### config.mk
export PLATFORM = ihp-sg13g2
export DESIGN_NAME = trigger_sequencer
export DESIGN_NICKNAME = d
export VERILOG_FILES = /design/src/rtl/trigger_sequencer.sv
export SDC_FILE = /design/constraint.sdc
export NUM_CORES = 1
export LEC_CHECK = 0
export ABC_AREA = 1
export ABC_CLOCK_PERIOD_IN_PS = 2150
export BUFFER_PORTS_ARGS = -buffer_cell sg13g2_buf_1
export CORE_ASPECT_RATIO = 1.1
export CORE_MARGIN = 35
export CORE_UTILIZATION = 25
export CTS_BUF_LIST = sg13g2_buf_2
export CTS_CLUSTER_SIZE = 7
export DETAILED_ROUTE_END_ITERATION = 7
export PLACE_DENSITY = 0.48
export SETUP_SLACK_MARGIN = 0.02
export SKIP_CTS_REPAIR_TIMING = 1
export SYNTH_ARGS = -nofsm -noshare
export SYNTH_HDL_FRONTEND = slang
export SYNTH_SLANG_ARGS = --single-unit
### constraint.sdc
create_clock -name clock -period 2.15 [get_ports clock]
set_input_delay 0.43 -clock clock [delete_from_list [all_inputs] [get_ports clock]]
set_output_delay 0.43 -clock clock [all_outputs]
set_load 0.03 [all_outputs]
### src/rtl/trigger_sequencer.sv
// rtl/trigger_sequencer.sv - multi-stage value/edge trigger with per-stage post-match delay
//
// Evaluates a chain of value/edge conditions on valid samples, in order, and
// raises run once the last programmed stage has matched and its delay expired.
//
// Ports:
//   clock          system clock, rising edge
//   reset_n        asynchronous active-low reset (clears config as well)
//   load_trigs     config write strobe, ignored while arm=1
//   cfg_addr       {stage index, field[2:0]}
//   cfg_data       config word, LSBs used
//   arm            level; 1 evaluates samples, 0 returns to idle
//   valid          sample qualifier
//   dataIn         sample data
//   run            trigger fired; sticky while arm stays 1
//   armed          1 while stages are being evaluated or a delay is counting
//   current_stage  index of the stage being evaluated
module trigger_sequencer #(
  parameter int SAMPLE_WIDTH = 8,
  parameter int NUM_STAGES   = 4,
  parameter int DELAY_WIDTH  = 16
) (
  input  logic                            clock,
  input  logic                            reset_n,
  input  logic                            load_trigs,
  input  logic [$clog2(NUM_STAGES)+2:0]   cfg_addr,
  input  logic [31:0]                     cfg_data,
  input  logic                            arm,
  input  logic                            valid,
  input  logic [SAMPLE_WIDTH-1:0]         dataIn,
  output logic                            run,
  output logic                            armed,
  output logic [$clog2(NUM_STAGES)-1:0]   current_stage
);

  localparam int SW = $clog2(NUM_STAGES);

  typedef enum logic [1:0] {
    IDLE  = 2'd0,
    STAGE = 2'd1,
    DELAY = 2'd2,
    FIRED = 2'd3
  } state_t;

  state_t                  state;
  logic [SAMPLE_WIDTH-1:0] value_mask [NUM_STAGES];
  logic [SAMPLE_WIDTH-1:0] value_cfg  [NUM_STAGES];
  logic [SAMPLE_WIDTH-1:0] rise_mask  [NUM_STAGES];
  logic [SAMPLE_WIDTH-1:0] fall_mask  [NUM_STAGES];
  logic [DELAY_WIDTH-1:0]  delay_cfg  [NUM_STAGES];
  logic [SW-1:0]           last_stage;

  logic [SAMPLE_WIDTH-1:0] prev;
  logic                    prev_ok;
  logic                    arm_d;
  logic [DELAY_WIDTH-1:0]  cnt;

  logic [SW-1:0]           cfg_stage;
  logic [2:0]              cfg_field;
  logic                    unused_cfg;

  assign cfg_stage  = cfg_addr[SW+2:3];
  assign cfg_field  = cfg_addr[2:0];
  assign unused_cfg = ^cfg_data;

  // Configuration registers; frozen while a capture is armed.
  always_ff @(posedge clock or negedge reset_n) begin
    if (!reset_n) begin
      for (int s = 0; s < NUM_STAGES; s++) begin
        value_mask[s] <= '0;
        value_cfg[s]  <= '0;
        rise_mask[s]  <= '0;
        fall_mask[s]  <= '0;
        delay_cfg[s]  <= '0;
      end
      last_stage <= SW'(NUM_STAGES - 1);
    end else if (load_trigs && !arm) begin
      case (cfg_field)
        3'd0: value_mask[cfg_stage] <= cfg_data[SAMPLE_WIDTH-1:0];
        3'd1: value_cfg[cfg_stage]  <= cfg_data[SAMPLE_WIDTH-1:0];
        3'd2: rise_mask[cfg_stage]  <= cfg_data[SAMPLE_WIDTH-1:0];
        3'd3: fall_mask[cfg_stage]  <= cfg_data[SAMPLE_WIDTH-1:0];
        3'd4: delay_cfg[cfg_stage]  <= cfg_data[DELAY_WIDTH-1:0];
        3'd7: begin
          if (cfg_data > 32'(NUM_STAGES - 1))
            last_stage <= SW'(NUM_STAGES - 1);
          else
            last_stage <= cfg_data[SW-1:0];
        end
        default: ;
      endcase
    end
  end

  // Stage match for the stage currently selected.
  logic [SAMPLE_WIDTH-1:0] rises, falls, rm, fm;
  logic                    value_ok, rise_ok, fall_ok, match;
  logic [DELAY_WIDTH-1:0]  stage_delay;

  assign rm          = rise_mask[current_stage];
  assign fm          = fall_mask[current_stage];
  assign stage_delay = delay_cfg[current_stage];
  assign rises       = ~prev & dataIn;
  assign falls       = prev & ~dataIn;
  assign value_ok    = ((dataIn ^ value_cfg[current_stage]) & value_mask[current_stage]) == '0;
  // Edge terms are false until a previous sample exists, so any set edge bit blocks the match.
  assign rise_ok     = (rm == '0) || (prev_ok && ((rm & ~rises) == '0));
  assign fall_ok     = (fm == '0) || (prev_ok && ((fm & ~falls) == '0));
  assign match       = valid && value_ok && rise_ok && fall_ok;

  always_ff @(posedge clock or negedge reset_n) begin
    if (!reset_n) begin
      state         <= IDLE;
      run           <= 1'b0;
      armed         <= 1'b0;
      current_stage <= '0;
      cnt           <= '0;
      prev          <= '0;
      prev_ok       <= 1'b0;
      arm_d         <= 1'b0;
    end else begin
      arm_d <= arm;
      if (!arm) begin
        state         <= IDLE;
        run           <= 1'b0;
        armed         <= 1'b0;
        current_stage <= '0;
        cnt           <= '0;
        prev_ok       <= 1'b0;
      end else begin
        case (state)
          IDLE: begin
            // Only a fresh 0->1 arm starts a capture; a held arm after FIRED does not.
            if (!arm_d) begin
              state         <= STAGE;
              armed         <= 1'b1;
              current_stage <= '0;
              prev_ok       <= 1'b0;
            end
          end
          STAGE: begin
            if (valid) begin
              prev    <= dataIn;
              prev_ok <= 1'b1;
              if (match) begin
                if (stage_delay != '0) begin
                  state <= DELAY;
                  cnt   <= stage_delay;
                end else if (current_stage == last_stage) begin
                  state <= FIRED;
                  run   <= 1'b1;
                  armed <= 1'b0;
                end else begin
                  current_stage <= current_stage + SW'(1);
                end
              end
            end
          end
          DELAY: begin
            if (valid) begin
              prev    <= dataIn;
              prev_ok <= 1'b1;
              cnt     <= cnt - DELAY_WIDTH'(1);
              if (cnt == DELAY_WIDTH'(1)) begin
                if (current_stage == last_stage) begin
                  state <= FIRED;
                  run   <= 1'b1;
                  armed <= 1'b0;
                end else begin
                  // Re-entering STAGE: edge history restarts from the next valid sample.
                  state         <= STAGE;
                  current_stage <= current_stage + SW'(1);
                  prev_ok       <= 1'b0;
                end
              end
            end
          end
          FIRED: ;
          default: state <= IDLE;
        endcase
      end
    end
  end

endmodule
==> summary.txt, run 1 <==
Row count: 81
Worst skew pair latency: 0.53 ns
Syn_nets: 1495
Leakage: 3960 nW
Worst reg2reg path depth: 16
Core area: 86000 sq um
Period utilization: 0.932
CTS H-tree depth: 4
Reg-to-reg endpoint: cnt[15]
Root buf cell: buf_2
RSZ-0062 raised after global routing: false
Cell accounting for the most synthesized area: dfrbpq_1
Die Width: 351 um
WP buf/inv: 5
Synth cell types: 33
Worst hold path depth: 3
# diodes: 0
Hpwl dp: 40200 um
Sequential Area: 11100 sq um
Failing checks: fanout limit
Final setup TNS: 0 ns
Top cells by area, synth: dfrbpq_1 (51%), nand2_1 (13%), o21ai_1 (12%)
MaxCap Viol Count: 0
DR iter-0 viols: 402
Number of cells produced by synthesis: 1445
Global route total overflow: 0
Clk slew on worst S/H paths: 0.05 ns
Final setup viols: 0
Largest stage delay, worst path: 0.21 ns
Number of routed nets with antenna violations: 0
Ys flop type: dfrbpq_1
Drt wl/cell: 30.0 um
Final hold vios: 0
Crit path capture type: flop
Multi-input logic area: 8670 sq um
Hold WC Path Type: primary input to flop
Min Tclk post-route: 2.00 ns
Worst EP required: 2.53 ns
Arrival @ worst endpoint: 2.38 ns
Tightest Pin Transition: 0.455 ns
Crit path launch type: flop
Post-synth top cells: nand2_1 (395), o21ai_1 (278), dfrbpq_1 (226), inv_1 (106), nand3_1 (93)
CP top delay family: simple AND/OR/NAND/NOR gates
Gr usage total: 0.0504
Well Taps: 0
Cell Area, Synth: 21700 sq um
Max-fanout violation count: 1
Critical path's most frequent cell: nand2_1
Final WL: 51500 um
Fillers: 5971
First-pass GRT wire length: 76900 um
Reg2reg start: current_stage[0]
Crit-path slowest cell: nand3_1
Die Y: 379 um
Vias per cell: 6.08
Max Clock Freq: 499 MHz
Status: finished, violations left
Synth warn: 1
Final GP Congestion: 0.504
Top-count cell post-synth: nand2_1
Nets: 1744
Design area: 23600 sq um
Hold Path Sink: prev[0]
Top cell type's share of synthesized area: 0.510
Number of global-route vias before repair: 10.8k
Post-Place Cell Area: 22600 sq um
Power per cell area: 520 nW/um^2
Buffers on Ports: 53
Residual DRC count: 0
Slew headroom: 0.819
Hold_sp: dataIn[0]
Post-synthesis sequential area ratio: 0.510
Initial DRT Pass Iterations: 5
Reg2Reg Setup Slack: 0.15 ns
Clock Tree Buf Depth: 3
Slew Viols, Final: 0
Initial antenna violation count: 1
Initial Util: 0.252
CP Max Fanout: 8
Clock Sinks: 226
Top Ports: 54
Via count: 10.4k
Synth Register Bits: 226
Die area: 133000 sq um
Crit-path cells: buf_4, buf_8, buf_8, buf_2, nand2_1, nand3_1, nand2_1, nand4_1, nor2_1, nand2b_1, nand3_1, nand2_2, nand3_1, buf_4, nand2_1, nand2_1
Syn_area_per_cell: 15.0 sq um
Clk_skew: 0.0372 ns
Ratio of cells with drive above 1 in the final layout: 0.121
CTS tree: done
CP Class: flop to flop
VDD IR max: 15200 uV
Pin count of the biggest net entering global routing: 17
Cts bufs inserted: 75
Area delta synth->final: 8.54%
[per-stage QoR]
step / hold WS, ns / setup slack (ns) / util / power (W) / cells
2_1_floorplan: 0.265 / 0.498 / - / 0.00956 / 1445
3_3_place_gp: 0.277 / 0.0301 / 0.263 / 0.0103 / 1608
3_5_place_dp: 0.281 / -0.152 / 0.263 / 0.0103 / 1609
4_1_cts: 0.0267 / -0.198 / 0.272 / 0.0122 / 1710
5_1_grt: 0.125 / 0.0233 / 0.274 / 0.0129 / 1718
6_report: 0.200 / 0.147 / 0.274 / 0.0122 / 1718
[cells by family after synthesis]
| family | share of synthesized area |
|---|---|
| xor+xnor | 0.00401 |
| flops | 0.510 |
| compound gates | 0.147 |
| buf+inv | 0.0906 |
| mux | 0.000836 |
| simple gates | 0.248 |
[flip-flops by register name, indices dropped and copies added (netlist names)]
name	cells
value_mask	32
current_stage	2
prev	8
cnt	16
arm_d	1
state	2
armed	1
rise_mask	32
run	1
prev_ok	1
delay_cfg	64
value_cfg	32
fall_mask	32
last_stage	2
[worst reg2reg max path: stages, from the launching register on]
cell	delay, ns
dfrbpq_2	0.20
buf_4	0.08
buf_8	0.08
buf_8	0.08
buf_2	0.11
nand2_1	0.04
nand3_1	0.16
nand2_1	0.08
nand4_1	0.14
nor2_1	0.08
nand2b_1	0.08
nand3_1	0.21
nand2_2	0.12
nand3_1	0.17
buf_4	0.15
nand2_1	0.04
nand2_1	0.04
[power by group]
part	internal (W)	total, W	switching [W]
Clock	0.000765	0.00192	0.00115
Combinational	0.00128	0.00337	0.00209
Sequential	0.00664	0.00695	0.000318
[cell usage in the layout, fill, tap and decap left out]
| cell type | netlist | final |
|---|---|---|
| a21o_1 | 1 | 1 |
| a21oi_1 | 47 | 47 |
| a21oi_2 | 12 | 12 |
| a221oi_1 | 1 | 1 |
| a22oi_1 | 3 | 3 |
| and2_1 | 7 | 6 |
| and2_2 | 0 | 1 |
| buf_1 | 54 | 203 |
| buf_2 | 16 | 117 |
| buf_4 | 8 | 25 |
| buf_8 | 14 | 7 |
| dfrbpq_1 | 226 | 225 |
| dfrbpq_2 | 0 | 1 |
| dlygate4sd3_1 | 0 | 1 |
| inv_1 | 106 | 124 |
| inv_2 | 1 | 3 |
| inv_8 | 2 | 2 |
| mux2_1 | 1 | 1 |
| nand2_1 | 395 | 394 |
| nand2_2 | 28 | 29 |
| nand2b_1 | 25 | 25 |
| nand2b_2 | 1 | 1 |
| nand3_1 | 93 | 93 |
| nand3b_1 | 5 | 5 |
| nand4_1 | 28 | 28 |
| nor2_1 | 47 | 47 |
| nor2_2 | 6 | 6 |
| nor2b_1 | 8 | 8 |
| nor3_1 | 6 | 6 |
| nor3_2 | 4 | 4 |
| nor4_1 | 7 | 7 |
| o21ai_1 | 278 | 278 |
| or4_1 | 1 | 1 |
| xnor2_1 | 4 | 4 |
| xor2_1 | 2 | 2 |
[layout make-up]
class / instances / area share
timing repair buffer: 272 / 0.0995
clock buffer: 81 / 0.0312
inverter: 109 / 0.0263
sequential: 226 / 0.470
clock inverter: 20 / 0.00478
multi-input combinational: 1010 / 0.368
[metal layers]
layer / track usage / routed length [um] / vias to the layer above / part of all wire
Metal5: 0 / 49 / - / 0.00095
Metal4: 0 / 656 / 4 / 0.013
Metal3: 0.0913 / 25400 / 108 / 0.49
Metal2: 0.112 / 25400 / 4899 / 0.49
Metal1: - / - / 5435 / -
[worst max path at each step]
stage / startpoint / to / slack (ns) / cells after the start
2_1_floorplan: current_stage[0] / cnt[9] / 0.50 / 17
3_3_place_gp: dataIn[3] / current_stage[0] / 0.03 / 16
3_5_place_dp: current_stage[0] / current_stage[0] / -0.15 / 16
4_1_cts: current_stage[0] / current_stage[0] / -0.20 / 16
5_1_grt: current_stage[0] / cnt[0] / 0.02 / 16
6_report: current_stage[0] / cnt[15] / 0.15 / 16
Power figures use the tool's default switching activity.
==> run 2: changes to the inputs <==
--- a/config.mk
+++ b/config.mk
@@ -10,11 +10,12 @@
 export BUFFER_PORTS_ARGS = -buffer_cell sg13g2_buf_1
 export CORE_ASPECT_RATIO = 1.1
 export CORE_MARGIN = 35
-export CORE_UTILIZATION = 25
+export CORE_UTILIZATION = 40
 export CTS_BUF_LIST = sg13g2_buf_2
 export CTS_CLUSTER_SIZE = 7
 export DETAILED_ROUTE_END_ITERATION = 7
-export PLACE_DENSITY = 0.48
+export GPL_ROUTABILITY_DRIVEN = 1
+export PLACE_DENSITY = 0.65
 export SETUP_SLACK_MARGIN = 0.02
 export SKIP_CTS_REPAIR_TIMING = 1
 export SYNTH_ARGS = -nofsm -noshare
==> run 2 against run 1 <==
  * The run now ends clean
  * Critical endpoint is now state[1]
  * Design area fell by 1.9%
  * Die area is 31% lower
  * Clock skew grew 0.0086 ns
  * Critical path depth rose by 1
  * Clock power fell by 12%
  * Setup slack better by 0.088 ns
  * Wire length down 12%
  * Non-clock buffer count down 22
  * Critical path type unchanged
==> summary.txt, run 2 (synthesis results as in run 1) <==
Status: finished, final reports clean
Vias per cell: 6.19
Clk_skew: 0.0458 ns
Most flops, register: delay_cfg
Drt wl/cell: 26.8 um
Root buf cell: buf_2
Die area: 91800 sq um
Top Ports: 54
Final hold vios: 0
Metal4 Resource Use GR: 0
Reg2reg start: current_stage[0]
Most frequent cells in the layout: nand2_1 (394), o21ai_1 (278), dfrbpq_1 (225)
Hold WC Path Type: primary input to flop
Min Tclk post-route: 1.91 ns
Clk slew on worst S/H paths: 0.05 ns
Arrival @ worst endpoint: 2.24 ns
First-pass GRT wire length: 69500 um
Number of global-route vias before repair: 10.5k
Final worst slack: 0.235 ns
Slew Viols, Final: 0
Reg-to-reg endpoint: state[1]
Gr busiest metal: Metal2
Die Width: 292 um
VDD IR max: 23100 uV
Cts bufs inserted: 62
Residual DRC count: 0
Number of routed nets with antenna violations: 0
Setup crit start: current_stage[0]
Tightest Pin Transition: 0.465 ns
MaxCap Viol Count: 0
Area delta synth->final: 6.42%
Max-fanout violation count: 0
Well Taps: 0
Final setup TNS: 0 ns
CTS H-tree depth: 3
Hold_sp: arm
Slew headroom: 0.814
Gr usage total: 0.0631
Crit path capture type: flop
CTS tree: done
Die Y: 314 um
Final WL: 45300 um
Capture point of the critical path: state[1]
Worst EP required: 2.47 ns
CP Max Fanout: 8
RSZ-0062 raised after global routing: false
Initial Util: 0.411
Clock Tree Buf Depth: 3
Initial antenna violation count: 1
# diodes: 0
Place WS: 0.0328 ns
Crit path launch type: flop
Hpwl dp: 35100 um
Clock Sinks: 226
CP Class: flop to flop
Pin count of the biggest net entering global routing: 9
Nets: 1709
Final setup viols: 0
Period utilization: 0.891
Final GP Congestion: 0.517
Worst skew pair latency: 0.47 ns
Worst reg2reg path depth: 17
Core area: 52800 sq um
Metal2 global-route usage: 0.151
Power per cell area: 511 nW/um^2
Ratio of cells with drive above 1 in the final layout: 0.0935
Max reg flops: 64
Commonest non-fill, non-tap cell in the layout: nand2_1
Via count: 10.5k
Row count: 63
Max Clock Freq: 522 MHz
Initial DRT Pass Iterations: 5
Reg2Reg Setup Slack: 0.24 ns
DR iter-0 viols: 547
Leakage: 1930 nW
Global route total overflow: 0
Buffers on Ports: 53
Metal3 Use GR: 0.106
-- run 2: worst min path at each step --
stage	to	cells after the start
floorplan	cnt[2]	2
global placement	value_cfg[16]	2
detailed placement	value_mask[18]	2
CTS	arm_d	1
global route	arm_d	1
finish	arm_d	1
-- run 2: power by group --
group	switching, W	internal (W)	total [W]
clock network	0.00105	0.000633	0.00168
logic	0.00201	0.00116	0.00317
registers	0.000323	0.00663	0.00695
-- run 2: through the flow --
stage | power [W] | std cells | utilization | hold slack [ns] | area [sq um]
final | 0.0118 | 1689 | 0.437 | 0.118 | 23100
after global routing | 0.0124 | 1689 | 0.437 | 0.0586 | 23100
after CTS | 0.0118 | 1687 | 0.437 | 0.0957 | 23100
after detailed placement | 0.0102 | 1593 | 0.423 | 0.280 | 22300
after global placement | 0.0101 | 1592 | 0.422 | 0.276 | 22300
after floorplan | 0.00956 | 1445 | - | 0.265 | 21700
-- run 2: worst max-delay path: stages (launching register included) --
cell	delay [ns]
dfrbpq_2	0.25
buf_8	0.12
buf_4	0.08
buf_2	0.12
buf_1	0.08
nand2_1	0.03
nand3_1	0.12
nand3_1	0.09
nand3_1	0.09
nor2_1	0.07
nand2_1	0.05
nand2_1	0.04
nand3_1	0.14
nand2_2	0.11
buf_2	0.14
buf_1	0.09
nand4_1	0.10
nand2_1	0.06
-- run 2: layout make-up --
type,instances,area [sq um]
Fill cell,3305,29700
Inverter,109,621
Sequential cell,226,11100
Timing Repair Buffer,250,1980
Multi-Input combinational cell,1010,8670
Clock buffer,65,590
Clock inverter,29,165
-- run 2: metal layers --
metal,up-vias,wire (um)
Metal1,5375,-
Metal2,4882,23400
Metal3,204,20700
Metal4,2,1200
Metal5,-,14
==> run 3: changes to the inputs <==
--- a/config.mk
+++ b/config.mk
@@ -6,10 +6,9 @@
 export NUM_CORES = 1
 export LEC_CHECK = 0
 export ABC_AREA = 1
-export ABC_CLOCK_PERIOD_IN_PS = 2150
+export ABC_CLOCK_PERIOD_IN_PS = 2400
 export BUFFER_PORTS_ARGS = -buffer_cell sg13g2_buf_1
 export CORE_ASPECT_RATIO = 1.1
-export CORE_MARGIN = 35
 export CORE_UTILIZATION = 40
 export CTS_BUF_LIST = sg13g2_buf_2
 export CTS_CLUSTER_SIZE = 7
==> constraint.sdc (replaced) <==
create_clock -name clock -period 2.4 [get_ports clock]
set_input_delay 0.48 -clock clock [delete_from_list [all_inputs] [get_ports clock]]
set_output_delay 0.48 -clock clock [all_outputs]
set_load 0.03 [all_outputs]
==> run 3 against run 2 <==
  * Die area fell by 22%
  * Global-route usage up 1.8 points
  * Final cell count is 0.18% lower
  * Combinational power fell by 12%
  * Utilization decreased by 0.87 points
  * Sequential cell count did not move
  * Sequential power fell by 10%
  * Non-clock buffer count shrank 11
  * Setup slack improved by 0.058 ns
==> summary.txt, run 3 (synthesis results as in run 1) <==
Slew headroom: 0.842
Most flops, register: delay_cfg
Clock Sinks: 226
VDD IR max: 12400 uV
Number of routed nets with antenna violations: 0
Top Ports: 54
Max-fanout violation count: 0
Gr usage total: 0.0809
Final WL: 44400 um
RSZ-0062 raised after global routing: false
Pin count of the biggest net entering global routing: 9
Worst skew pair latency: 0.47 ns
Place WS: 0.122 ns
Leakage: 1980 nW
Metal4 WL: 1590 um
Slew Viols, Final: 0
Initial Util: 0.405
Period utilization: 0.878
Worst EP required: 2.74 ns
Metal4 Resource Use GR: 0
Row count: 64
CP Class: flop to flop
DR iter-0 viols: 567
Largest stage delay, worst path: 0.30 ns
Clk slew on worst S/H paths: 0.06 ns
Nets: 1700
Commonest non-fill, non-tap cell in the layout: nand2_1
# diodes: 0
Metal3 Use GR: 0.128
Cts bufs inserted: 64
Core area: 53600 sq um
Clock Tree Buf Depth: 3
Gr busiest metal: Metal2
Status: finished, final reports clean
Die Y: 279 um
Ratio of cells with drive above 1 in the final layout: 0.0872
Die area: 71800 sq um
Root buf cell: buf_2
Final GP Congestion: 0.470
Final setup TNS: 0 ns
CP top delay family: simple AND/OR/NAND/NOR gates
Critical path's most frequent cell: nor2_1
Final hold vios: 0
MaxCap Viol Count: 0
Sequential Area: 11100 sq um
Fillers: 3416
Tightest Pin Transition: 0.395 ns
Metal2 WL: 23400 um
Hpwl dp: 34300 um
Final setup viols: 0
Crit-path cells: buf_8, buf_1, nand2b_1, o21ai_1, a21oi_1, nor2_1, nand2_1, nor2_1, nor2_1, nor2_1, nand3_1, nand2_2, nand3_1, buf_2, nand2_1, nand2_1
Metal2 global-route usage: 0.203
Clk_skew: 0.0345 ns
Vias per cell: 6.23
Final worst slack: 0.293 ns
Max Clock Freq: 475 MHz
Max reg flops: 64
Well Taps: 0
Initial antenna violation count: 1
Crit path capture type: flop
Number of global-route vias before repair: 10.4k
Crit path launch type: flop
Arrival @ worst endpoint: 2.44 ns
WP buf/inv: 3
CTS tree: done
Area delta synth->final: 5.97%
Min Tclk post-route: 2.11 ns
Die Width: 257 um
CP Max Fanout: 8
Residual DRC count: 0
Via count: 10.5k
CTS H-tree depth: 3
Power per cell area: 461 nW/um^2
Routed wire length on Metal3: 19400 um
First-pass GRT wire length: 68800 um
Global route total overflow: 0
Worst hold margin: 0.159 ns
Hold WC Path Type: primary input to flop
Multi-input logic area: 8670 sq um
Drt wl/cell: 26.4 um
Initial DRT Pass Iterations: 5
Most frequent cells in the layout: nand2_1 (395), o21ai_1 (278), dfrbpq_1 (225)
Buffers on Ports: 53
Crit-path slowest cell: dfrbpq_2
-- run 3: changes by cell type in the layout (fill, tap and decap cells not counted) --
cell     previous run  this run
buf_2              87        80
buf_4               6         4
buf_8               5         3
inv_1             131       138
inv_2               5         6
nand2_1           394       395
nand2_2            29        28
-- run 3: stage by stage --
step	power (W)	utilization	area (sq um)	instances
2_1_floorplan	0.00857	-	21700	1445
3_5_place_dp	0.00908	0.414	22200	1584
4_1_cts	0.0106	0.429	23000	1686
3_3_place_gp	0.00902	0.414	22200	1584
6_report	0.0106	0.429	23000	1686
5_1_grt	0.0111	0.429	23000	1686
-- run 3: final cells by class --
| class | instances | area share |
|---|---|---|
| Sequential cell | 226 | 0.481 |
| Multi-Input combinational cell | 1010 | 0.377 |
| Timing Repair Buffer | 239 | 0.0800 |
| Clock inverter | 37 | 0.00915 |
| Clock buffer | 65 | 0.0256 |
| Inverter | 109 | 0.0270 |
-- run 3: final timing paths --
kind,start,end,slack (ns),depth (start not counted)
worst min register to register,value_mask[18],value_mask[18],0.30,2
max in group asynchronous,reset_n,rise_mask[16],1.33,4
min in group asynchronous,reset_n,value_cfg[3],0.51,2
worst max register to register,current_stage[0],cnt[15],0.29,16
worst min-delay path,arm,arm_d,0.16,1
worst max-delay path,current_stage[0],cnt[15],0.29,16
-- run 3: worst reg2reg max path, stage by stage (launching register included) --
cell and delay (ns):
dfrbpq_2 0.30, buf_8 0.13, buf_1 0.16, nand2b_1 0.09
o21ai_1 0.10, a21oi_1 0.08, nor2_1 0.08, nand2_1 0.06
nor2_1 0.06, nor2_1 0.06, nor2_1 0.07, nand3_1 0.19
nand2_2 0.13, nand3_1 0.19, buf_2 0.20, nand2_1 0.06
nand2_1 0.04
-- run 3: power by group --
part | internal (W) | switching (W) | total [W]
Sequential | 0.00594 | 0.000294 | 0.00623
Clock | 0.000579 | 0.000988 | 0.00157
Combinational | 0.00101 | 0.00179 | 0.00280
Total | 0.00753 | 0.00307 | 0.0106
-- run 3: routing by layer --
metal,up-vias,share of wire
Metal1,5366,-
Metal2,4893,0.53
Metal3,243,0.44
Metal4,4,0.036
Metal5,-,0.00041
